$ cat src/rtl/kcpsmx3_inc.sv
// Shared definitions for the KCPSM-style I/O responder.
// Holds the processor operand width, the register offsets relative to
// BASE_PORT, the interrupt source bit indices, the interrupt FSM state type
// and a helper that assembles the STATUS byte.
package kcpsmx3_inc;

  localparam int OPERAND_WIDTH = 8;

  // Register offsets from BASE_PORT
  localparam logic [OPERAND_WIDTH-1:0] OFF_STATUS    = 8'd0;
  localparam logic [OPERAND_WIDTH-1:0] OFF_TX_DATA   = 8'd1;
  localparam logic [OPERAND_WIDTH-1:0] OFF_RX_DATA   = 8'd2;
  localparam logic [OPERAND_WIDTH-1:0] OFF_IRQ_MASK  = 8'd3;
  localparam logic [OPERAND_WIDTH-1:0] OFF_IRQ_CLEAR = 8'd4;

  // Interrupt source bit indices
  localparam int IRQ_RX_NEMPTY = 0;  // level: RX FIFO holds data
  localparam int IRQ_TX_EMPTY  = 1;  // level: TX FIFO drained
  localparam int IRQ_RX_OVF    = 2;  // sticky: RX byte lost
  localparam int IRQ_TX_OVF    = 3;  // sticky: TX write dropped
  localparam int IRQ_W         = 4;

  typedef enum logic [1:0] {
    ST_IDLE     = 2'd0,
    ST_ASSERT   = 2'd1,
    ST_WAIT_CLR = 2'd2
  } irq_state_t;

  // STATUS = {rx_count[3:0], tx_full, rx_empty, tx_ovf, rx_ovf}
  function automatic logic [OPERAND_WIDTH-1:0] pack_status(
    input logic [3:0] rx_cnt,
    input logic       tx_full,
    input logic       rx_empty,
    input logic       tx_ovf,
    input logic       rx_ovf
  );
    return {rx_cnt, tx_full, rx_empty, tx_ovf, rx_ovf};
  endfunction

endpackage

$ cat src/rtl/io_fifo.sv
// Synchronous FIFO used for both the RX and TX byte streams.
// Ports:
//   clk, rst_n   - clock, asynchronous active-low reset (pointers/count only)
//   i_push/i_wdata - push request and data
//   i_pop        - pop request (ignored while empty)
//   o_rdata      - head of FIFO (valid when !o_empty)
//   o_full/o_empty/o_count - occupancy
// A push while full is accepted only when a pop happens in the same cycle.
module io_fifo #(
  parameter int DEPTH  = 8,
  parameter int DATA_W = 8
) (
  input  logic                     clk,
  input  logic                     rst_n,
  input  logic                     i_push,
  input  logic [DATA_W-1:0]        i_wdata,
  input  logic                     i_pop,
  output logic [DATA_W-1:0]        o_rdata,
  output logic                     o_full,
  output logic                     o_empty,
  output logic [$clog2(DEPTH):0]   o_count
);
  localparam int AW = $clog2(DEPTH);
  localparam int CW = AW + 1;

  logic [DATA_W-1:0] r_mem [DEPTH];
  logic [AW-1:0]     r_wr_ptr;
  logic [AW-1:0]     r_rd_ptr;
  logic [CW-1:0]     r_count;
  logic              w_push_acc;
  logic              w_pop_acc;

  assign o_full     = (r_count == CW'(DEPTH));
  assign o_empty    = (r_count == '0);
  assign o_count    = r_count;
  assign o_rdata    = r_mem[r_rd_ptr];

  assign w_pop_acc  = i_pop && !o_empty;
  // A pop in the same cycle frees the slot the push needs.
  assign w_push_acc = i_push && (!o_full || w_pop_acc);

  // Pointers wrap naturally because DEPTH is a power of two.
  always_ff @(posedge clk or negedge rst_n) begin
    if (!rst_n) begin
      r_wr_ptr <= '0;
      r_rd_ptr <= '0;
      r_count  <= '0;
    end else begin
      if (w_push_acc) r_wr_ptr <= r_wr_ptr + 1'b1;
      if (w_pop_acc)  r_rd_ptr <= r_rd_ptr + 1'b1;
      r_count <= r_count + CW'(w_push_acc) - CW'(w_pop_acc);
    end
  end

  always_ff @(posedge clk) begin
    if (w_push_acc) r_mem[r_wr_ptr] <= i_wdata;
  end

endmodule

$ cat src/rtl/kcpsmx_io_responder.sv
// Memory-mapped I/O responder for a KCPSM-style soft processor.
// Five registers at BASE_PORT..BASE_PORT+4: STATUS, TX_DATA, RX_DATA (pop on
// read strobe), IRQ_MASK, IRQ_CLEAR (write 1 to clear sticky overflow bits).
// Ports:
//   clk, reset        - clock, asynchronous active-low reset
//   port_id, read_strobe, write_strobe, out_port - processor I/O bus
//   in_port           - registered read data, follows port_id each cycle
//   interrupt, interrupt_ack - interrupt request / acknowledge handshake
//   rx_data/rx_valid/rx_ready - inbound byte stream into the RX FIFO
//   tx_data/tx_valid/tx_ready - outbound byte stream from the TX FIFO
module kcpsmx_io_responder
  import kcpsmx3_inc::*;
#(
  parameter int                       FIFO_DEPTH = 8,
  parameter logic [OPERAND_WIDTH-1:0] BASE_PORT  = 8'h00
) (
  input  logic                     clk,
  input  logic                     reset,
  input  logic [OPERAND_WIDTH-1:0] port_id,
  input  logic                     read_strobe,
  input  logic                     write_strobe,
  input  logic [OPERAND_WIDTH-1:0] out_port,
  output logic [OPERAND_WIDTH-1:0] in_port,
  output logic                     interrupt,
  input  logic                     interrupt_ack,
  input  logic [7:0]               rx_data,
  input  logic                     rx_valid,
  output logic                     rx_ready,
  output logic [7:0]               tx_data,
  output logic                     tx_valid,
  input  logic                     tx_ready
);
  localparam int CW = $clog2(FIFO_DEPTH) + 1;

  logic [OPERAND_WIDTH-1:0] w_offset;
  logic                     w_sel_tx, w_sel_rx, w_sel_mask, w_sel_clr;

  logic [7:0]    w_rx_head;
  logic          w_rx_full, w_rx_empty;
  logic [CW-1:0] w_rx_count;
  logic [3:0]    w_rx_cnt4;
  logic          w_rx_pop_req, w_rx_pop_acc;

  logic          w_tx_full, w_tx_empty;
  logic [CW-1:0] w_tx_count;
  logic          w_tx_push_req, w_tx_pop_acc;

  logic          r_rx_ovf, r_tx_ovf;
  logic          w_rx_ovf_set, w_tx_ovf_set;
  logic          w_rx_ovf_clr, w_tx_ovf_clr;
  logic [IRQ_W-1:0] r_irq_mask;
  logic [IRQ_W-1:0] w_irq_src;
  logic          w_irq_req;

  irq_state_t    r_state, w_state_nxt;
  logic          w_interrupt;

  logic [OPERAND_WIDTH-1:0] w_rd_data;
  logic [OPERAND_WIDTH-1:0] r_in_port;

  // ---------------- address decode ----------------
  assign w_offset   = port_id - BASE_PORT;
  assign w_sel_tx   = (w_offset == OFF_TX_DATA);
  assign w_sel_rx   = (w_offset == OFF_RX_DATA);
  assign w_sel_mask = (w_offset == OFF_IRQ_MASK);
  assign w_sel_clr  = (w_offset == OFF_IRQ_CLEAR);

  // ---------------- RX path ----------------
  // rx_valid is offered to the FIFO even when full: a same-cycle pop makes
  // room, so the byte is taken and no overflow is flagged.
  assign w_rx_pop_req = read_strobe && w_sel_rx;
  assign w_rx_pop_acc = w_rx_pop_req && !w_rx_empty;
  assign w_rx_ovf_set = rx_valid && w_rx_full && !w_rx_pop_acc;
  assign rx_ready     = !w_rx_full;

  io_fifo #(
    .DEPTH  (FIFO_DEPTH),
    .DATA_W (8)
  ) u_rx_fifo (
    .clk     (clk),
    .rst_n   (reset),
    .i_push  (rx_valid),
    .i_wdata (rx_data),
    .i_pop   (w_rx_pop_req),
    .o_rdata (w_rx_head),
    .o_full  (w_rx_full),
    .o_empty (w_rx_empty),
    .o_count (w_rx_count)
  );

  if (CW >= 4) begin : g_cnt_trunc
    assign w_rx_cnt4 = w_rx_count[3:0];
  end else begin : g_cnt_ext
    assign w_rx_cnt4 = 4'(w_rx_count);
  end

  // ---------------- TX path ----------------
  assign w_tx_push_req = write_strobe && w_sel_tx;
  assign w_tx_pop_acc  = tx_ready && !w_tx_empty;
  assign w_tx_ovf_set  = w_tx_push_req && w_tx_full && !w_tx_pop_acc;
  assign tx_valid      = !w_tx_empty;

  io_fifo #(
    .DEPTH  (FIFO_DEPTH),
    .DATA_W (8)
  ) u_tx_fifo (
    .clk     (clk),
    .rst_n   (reset),
    .i_push  (w_tx_push_req),
    .i_wdata (out_port),
    .i_pop   (tx_ready),
    .o_rdata (tx_data),
    .o_full  (w_tx_full),
    .o_empty (w_tx_empty),
    .o_count (w_tx_count)
  );

  // ---------------- interrupt sources ----------------
  assign w_rx_ovf_clr = write_strobe && w_sel_clr && out_port[IRQ_RX_OVF];
  assign w_tx_ovf_clr = write_strobe && w_sel_clr && out_port[IRQ_TX_OVF];

  // Set is ORed after the clear so a coincident event is never lost.
  always_ff @(posedge clk or negedge reset) begin
    if (!reset) begin
      r_rx_ovf   <= 1'b0;
      r_tx_ovf   <= 1'b0;
      r_irq_mask <= '0;
    end else begin
      r_rx_ovf <= w_rx_ovf_set || (r_rx_ovf && !w_rx_ovf_clr);
      r_tx_ovf <= w_tx_ovf_set || (r_tx_ovf && !w_tx_ovf_clr);
      if (write_strobe && w_sel_mask) r_irq_mask <= out_port[IRQ_W-1:0];
    end
  end

  always_comb begin
    w_irq_src                = '0;
    w_irq_src[IRQ_RX_NEMPTY] = !w_rx_empty;
    w_irq_src[IRQ_TX_EMPTY]  = (w_tx_count == '0);
    w_irq_src[IRQ_RX_OVF]    = r_rx_ovf;
    w_irq_src[IRQ_TX_OVF]    = r_tx_ovf;
  end

  assign w_irq_req = |(w_irq_src & r_irq_mask);

  // ---------------- interrupt FSM ----------------
  always_ff @(posedge clk or negedge reset) begin
    if (!reset) r_state <= ST_IDLE;
    else        r_state <= w_state_nxt;
  end

  // Once asserted, the request is held until acknowledged regardless of the
  // mask; after the ack we wait for the cause to go away before re-arming.
  always_comb begin
    w_state_nxt = r_state;
    w_interrupt = 1'b0;
    case (r_state)
      ST_IDLE: begin
        if (w_irq_req) w_state_nxt = ST_ASSERT;
      end
      ST_ASSERT: begin
        w_interrupt = 1'b1;
        if (interrupt_ack) w_state_nxt = ST_WAIT_CLR;
      end
      ST_WAIT_CLR: begin
        if (!w_irq_req) w_state_nxt = ST_IDLE;
      end
      default: w_state_nxt = ST_IDLE;
    endcase
  end

  assign interrupt = w_interrupt;

  // ---------------- read mux ----------------
  always_comb begin
    w_rd_data = '0;
    case (w_offset)
      OFF_STATUS:   w_rd_data = pack_status(w_rx_cnt4, w_tx_full, w_rx_empty,
                                            r_tx_ovf, r_rx_ovf);
      OFF_RX_DATA:  w_rd_data = w_rx_empty ? '0 : w_rx_head;
      OFF_IRQ_MASK: w_rd_data = {{(OPERAND_WIDTH-IRQ_W){1'b0}}, r_irq_mask};
      default:      w_rd_data = '0;
    endcase
  end

  always_ff @(posedge clk or negedge reset) begin
    if (!reset) r_in_port <= '0;
    else        r_in_port <= w_rd_data;
  end

  assign in_port = r_in_port;

endmodule

$ cat config.mk
export PLATFORM = ihp-sg13g2
export DESIGN_NAME = kcpsmx_io_responder
export DESIGN_NICKNAME = d
export VERILOG_FILES = /design/src/rtl/kcpsmx3_inc.sv /design/src/rtl/io_fifo.sv /design/src/rtl/kcpsmx_io_responder.sv
export SDC_FILE = /design/constraint.sdc
export NUM_CORES = 1
export LEC_CHECK = 0
export BUFFER_PORTS_ARGS = -buffer_cell sg13g2_buf_2
export CAP_MARGIN = 20
export CORE_UTILIZATION = 50
export DETAILED_ROUTE_END_ITERATION = 8
export GPL_ROUTABILITY_DRIVEN = 1
export PLACE_DENSITY_LB_ADDON = 0.12
export SYNTH_ARGS = -nofsm -noshare
export SYNTH_HDL_FRONTEND = slang
export SYNTH_HIERARCHICAL = 1
export SYNTH_SLANG_ARGS = --single-unit
export TNS_END_PERCENT = 20
$ cat constraint.sdc
create_clock -name clk -period 2.8 [get_ports clk]
set_clock_uncertainty 0.1 [all_clocks]
set_input_delay 0.84 -clock clk [delete_from_list [all_inputs] [get_ports clk]]
set_output_delay 0.84 -clock clk [all_outputs]
set_load 0.05 [all_outputs]
==> results of run 1 <==
flip-flops by register name, summed over array words and instances, names as in the netlist:
| signal | count |
|---|---|
| u_rx_fifo/r_mem | 64 |
| u_tx_fifo/r_mem | 64 |
| in_port | 8 |
| r_irq_mask | 4 |
| u_rx_fifo/o_count | 4 |
| u_tx_fifo/o_count | 4 |
| u_rx_fifo/r_rd_ptr | 3 |
| u_rx_fifo/r_wr_ptr | 3 |
| u_tx_fifo/r_rd_ptr | 3 |
| u_tx_fifo/r_wr_ptr | 3 |
| r_state | 2 |
| r_rx_ovf | 1 |
| r_tx_ovf | 1 |
final cells by class:
cell class	instances	share of cell area [%]
Clock buffer	49	8.79
Clock inverter	4	0.127
Inverter	11	0.350
Multi-Input combinational cell	340	33.4
Sequential cell	164	46.9
Tie cell	128	5.43
Timing Repair Buffer	99	5.01
metal layers:
metal / vias up / part of all wire (%) / global-route usage (%)
Metal1: 2558 / - / -
Metal2: 2262 / 57 / 21.3
Metal3: 70 / 41 / 11.6
Metal4: 2 / 1.5 / 0
Metal5: - / 0.029 / 0
final timing paths:
path                                                   startpoint                                end  cells after the start
worst max-delay path            u_tx_fifo/r_rd_ptr[0]$_DFFE_PN0P_                         tx_data[2]                      4
worst min-delay path            u_tx_fifo/r_rd_ptr[2]$_DFFE_PN0P_  u_tx_fifo/r_rd_ptr[2]$_DFFE_PN0P_                      1
worst max register to register  u_rx_fifo/r_rd_ptr[0]$_DFFE_PN0P_               in_port[0]$_DFF_PN0_                      6
worst min register to register  u_tx_fifo/r_rd_ptr[2]$_DFFE_PN0P_  u_tx_fifo/r_rd_ptr[2]$_DFFE_PN0P_                      1
max in group asynchronous                                   reset               in_port[4]$_DFF_PN0_                      2
min in group asynchronous                                   reset          r_irq_mask[3]$_DFFE_PN0P_                      1
cell usage in the layout, fill, tap and decap left out, drive strengths merged:
| cell | count |
|---|---|
| a21o | 1 |
| a21oi | 7 |
| a22oi | 16 |
| and2 | 3 |
| and3 | 2 |
| and4 | 1 |
| buf | 148 |
| dfrbpq | 164 |
| inv | 15 |
| mux2 | 150 |
| mux4 | 32 |
| nand2 | 21 |
| nand2b | 7 |
| nand3 | 9 |
| nand3b | 3 |
| nand4 | 3 |
| nor2 | 14 |
| nor2b | 11 |
| nor3 | 11 |
| nor4 | 16 |
| o21ai | 13 |
| or3 | 4 |
| or4 | 2 |
| tiehi | 128 |
| xnor2 | 10 |
| xor2 | 4 |
worst max-delay path: cells and delay by family, from the launching register on:
kind,cells,cell delay [ns]
buffers and inverters,2,0.45
muxes,2,0.45
DFF,1,0.39
kinds of logic after synthesis:
kind of cell | after synthesis | share of synthesized area (%)
muxes | 182 | 28.0
DFF | 164 | 57.2
and+or+nand+nor | 107 | 8.52
AOI/OAI and AO/OA | 37 | 2.62
buffers and inverters | 33 | 2.10
xor gates and xnor gates | 14 | 1.45
other | 2 | 0.103
power by group through the flow:
stage	combinational (mW)	sequential [mW]	clock, mW
floorplan	1.12	4.14	0
global placement	1.34	4.23	0
detailed placement	1.37	4.25	0
CTS	1.38	4.22	2.48
global route	1.48	4.27	2.59
finish	1.38	4.22	2.46
==> flow_summary.ini, run 1 <==
[worst_setup_path]
worst-r2r-setup-slack_ns = 1.12
required_ns = 1.86
cpMostUsedCell = buf_2
cp_slowest_cell = dfrbpq_1
crit_chain = buf_2 > mux4_1 > mux2_1 > buf_2
path_max_fanout = 8
critical-path-max-stage-delay_ns = 0.39
worstSetupEndpointType = output pin
start_kind = flop
worstPathArrival_ns = 1.66
crit_type = reg2out

[detailed_routing]
via_per_inst = 6.15
ant_nets = 0
wirelength_metal2_mm = 13.8
routed_wl_mm = 24.0
avgRoutedWirePerCell_um = 30.1
route.metal3.wl_mm = 9.83
drt-pass1-iter-count = 4
drcViolationCount = 0
route.metal4.wl_um = 349
vias = 4892
drt_iter0_markers = 216

[floorplan]
die_w_um = 203
design.die.area_um2 = 41100
rows = 43
tapCellCount = 0
initial_core_util_pct = 51.8
io_pins = 50
core_um2 = 27200
die_h_um = 203

[layout]
final_cells = 795
stdcell_area_um2 = 17100
num-fill-cells = 1257
antennaDiodeCount = 0
final_core_util_pct = 63.0
seq_area_um2 = 8030
multiInputGateArea_um2 = 5710
drive_above_1_share_pct = 16.6
fin_nets = 824
syn_to_final_growth_pct = 21.8

[pwr]
power_density_nw_per_um2 = 471
peakVddDrop_mv = 5.93
p_seq_share_pct = 52.3
p_int_mw = 6.51
clockPowerShare_pct = 30.6
p_total_mw = 8.05
p_leak_nw = 749
p_switching_mw = 1.54
combPwrFrac_pct = 17.1
p_sw_share_pct = 19.1

[timing]
max_freq_mhz = 384
hold_viol = 0
fin_crit_ns = 2.60
drv_fanout = 1
setup_slack_ns = 0.198
max_slew_margin_pct = 74.2
drv_slew = 0
period_share_pct = 92.9
rsz0062_at_grt = no
worst_pin_slew_ns = 0.646
tns_ns = 0
hold_slack_ns = 0.180
finalSetupViolCount = 0

[synthesis]
syn_inst = 539
synth_area_um2 = 14100
yosys-top-cells-count = dfrbpq_1 (164), mux2_1 (150), mux4_1 (32)
ys_types = 34
ys_dominant_reg_cell = dfrbpq_1
synth_area_leader_cell = dfrbpq_1
synth.most_common_cell = dfrbpq_1
yosysTopAreaCellShare_pct = 57.2
synth-seq-cells = 164
synth.area.top_cells = dfrbpq_1 (57%), mux2_1 (19%), mux4_1 (8.7%), nor4_2 (1.7%), a22oi_1 (1.2%)
yosysWarningCount = 5
synth-seq-area-share_pct = 57.2
avgSynthCellArea_um2 = 26.1

[job]
maxCapViolations = 0

[hold_path]
min_path_type = reg2reg

[place]
dp_cells = 742
preCtsSetupSlack_ns = 0.302
place_congestion = 0.486
port_buffers = 49
post_dp_cell_area_um2 = 15600
hpwl_mm = 17.4

[grt]
grt_pass1_wl_mm = 37.4
grt.total_usage_pct = 7.93
antenna_found_initial = 0
grt_max_degree = 17
overflow = 0
grt_pass1_vias = 5334

[clock_tree]
clk_latency_ns = 0.37
htreeDepth = 5
clkTransAtPathRegs_ns = 0.02
cts_tree = built
clock_sink_count = 164
ctsResizeCount = 0
cts_setup_buffers = 0
cts_made_buffers = 49
cts_hold_buf = 0
cts_buffer_depth = 3
cts-root-buf = buf_8

[status]
violations = max-fanout violations
outcome = complete, but fails checks
Power figures use the tool's default switching activity.
==> run 2, diff against run 1 <==
Settings changed: CORE_UTILIZATION 50 to 45, MAX_ROUTING_LAYER set to Metal4.
==> flow_summary.ini, run 2 (synthesis gave the netlist of run 1 again) <==
[floorplan]
tapCellCount = 0
die_w_um = 212
io_pins = 50
die_h_um = 212
design.die.area_um2 = 44800
initial_core_util_pct = 45.9
core_um2 = 30600
rows = 46

[worst_setup_path]
r2r_start = u_rx_fifo/r_rd_ptr[0]$_DFFE_PN0P_
worstSetupEndpointType = output pin
cp_slowest_cell = dfrbpq_1
worst-r2r-setup-slack_ns = 1.18
path_max_fanout = 7
cpMostUsedCell = buf_2
critical-path-max-stage-delay_ns = 0.37
critPathBufInv = 2
worst-path-stages = 4
crit_chain = buf_2 > mux4_1 > mux2_1 > buf_2
crit_family = buffers and inverters
crit_type = reg2out
start_kind = flop
reg2reg_to = in_port[2]$_DFF_PN0_
endpoint = tx_data[3]
required_ns = 1.86
critPathLaunch = u_tx_fifo/r_rd_ptr[0]$_DFFE_PN0P_
worstPathArrival_ns = 1.56
ff2ff_path_depth = 6

[layout]
drive_above_1_share_pct = 18.2
stdcell_area_um2 = 17100
final_cells = 796
final_core_util_pct = 55.9
fin_nets = 825
syn_to_final_growth_pct = 21.8
layout_commonest_cell = dfrbpq_1
antennaDiodeCount = 0
layout_common_cells = dfrbpq_1 (164), mux2_1 (150), tiehi (128)

[clock_tree]
ctsResizeCount = 0
cts_buffer_depth = 3
clkTransAtPathRegs_ns = 0.03
htreeDepth = 5
cts_setup_buffers = 0
cts-root-buf = buf_8
cts_tree = built
cts_hold_buf = 0
cts_made_buffers = 49
clk_latency_ns = 0.37
clock_sink_count = 164

[timing]
drv_fanout = 1
finalSetupViolCount = 0
drv_slew = 0
period_share_pct = 89.4
max_freq_mhz = 400
hold_viol = 0
setup_slack_ns = 0.298
hold_slack_ns = 0.176
rsz0062_at_grt = no
worst_pin_slew_ns = 0.410
max_slew_margin_pct = 83.7
tns_ns = 0
fin_crit_ns = 2.50

[detailed_routing]
avgRoutedWirePerCell_um = 30.5
vias = 4895
drt_iter0_markers = 237
ant_nets = 0
drt-pass1-iter-count = 4
drcViolationCount = 0
routed_wl_mm = 24.3
via_per_inst = 6.15

[grt]
grt_pass1_vias = 5308
grt.total_usage_pct = 10.3
grt_pass1_wl_mm = 37.8
overflow = 0
grt_max_degree = 17
antenna_found_initial = 0

[hold_path]
min_path_type = reg2reg

[place]
port_buffers = 49
hpwl_mm = 17.7
place_congestion = 0.595
preCtsSetupSlack_ns = 0.401
dp_cells = 743
post_dp_cell_area_um2 = 15600

[pwr]
peakVddDrop_mv = 9.35
p_leak_nw = 962
p_total_mw = 8.05
power_density_nw_per_um2 = 471

[status]
outcome = complete, but fails checks
violations = max-fanout violations

[job]
maxCapViolations = 0
[run 2: cell types whose count changed in the layout (fill, tap and decap cells not counted), sizes merged]
| cell | change |
|---|---|
| buf | +1 |
[run 2: area by class of cell]
cell class / count / area [um^2]
Clock buffer: 49 / 1500
Clock inverter: 4 / 21.8
Fill cell: 1559 / 13500
Inverter: 11 / 59.9
Multi-Input combinational cell: 340 / 5710
Sequential cell: 164 / 8030
Tie cell: 128 / 929
Timing Repair Buffer: 100 / 856
[run 2: worst register-to-register path, delay by kind of cell, from the launching register on]
family                 cells  stage delay, ns
AO/OA/AOI/OAI              2            0.17
buffers and inverters      1            0.37
multiplexers               2            0.48
flip-flops                 1            0.31
AND/OR/NAND/NOR            1            0.08
[run 2: power breakdown]
part | switching, mW | internal (mW)
clock | 0.769 | 1.70
sequential | 0.238 | 3.96
combinational | 0.536 | 0.851
[run 2: how the worst min path moves through the flow]
stage                                                 start                           endpoint  slack, ns  cells after the start
after CTS                 u_tx_fifo/r_rd_ptr[2]$_DFFE_PN0P_  u_tx_fifo/r_rd_ptr[2]$_DFFE_PN0P_       0.18                      1
after global placement    u_tx_fifo/r_rd_ptr[2]$_DFFE_PN0P_  u_tx_fifo/r_rd_ptr[2]$_DFFE_PN0P_       0.17                      1
after floorplan           u_rx_fifo/r_wr_ptr[1]$_DFFE_PN0P_  u_rx_fifo/r_wr_ptr[1]$_DFFE_PN0P_       0.18                      1
after detailed placement  u_tx_fifo/r_rd_ptr[2]$_DFFE_PN0P_  u_tx_fifo/r_rd_ptr[2]$_DFFE_PN0P_       0.17                      1
after global routing      u_tx_fifo/r_rd_ptr[2]$_DFFE_PN0P_  u_tx_fifo/r_rd_ptr[2]$_DFFE_PN0P_       0.19                      1
final                     u_tx_fifo/r_rd_ptr[2]$_DFFE_PN0P_  u_tx_fifo/r_rd_ptr[2]$_DFFE_PN0P_       0.18                      1
[run 2: layer usage]
metal	global-route usage [%]	up-vias	wire (um)
Metal3	10.6	101	9730
Metal5	-	-	0
Metal4	0.208	0	811
Metal2	20.0	2238	13800
Metal1	-	2556	-
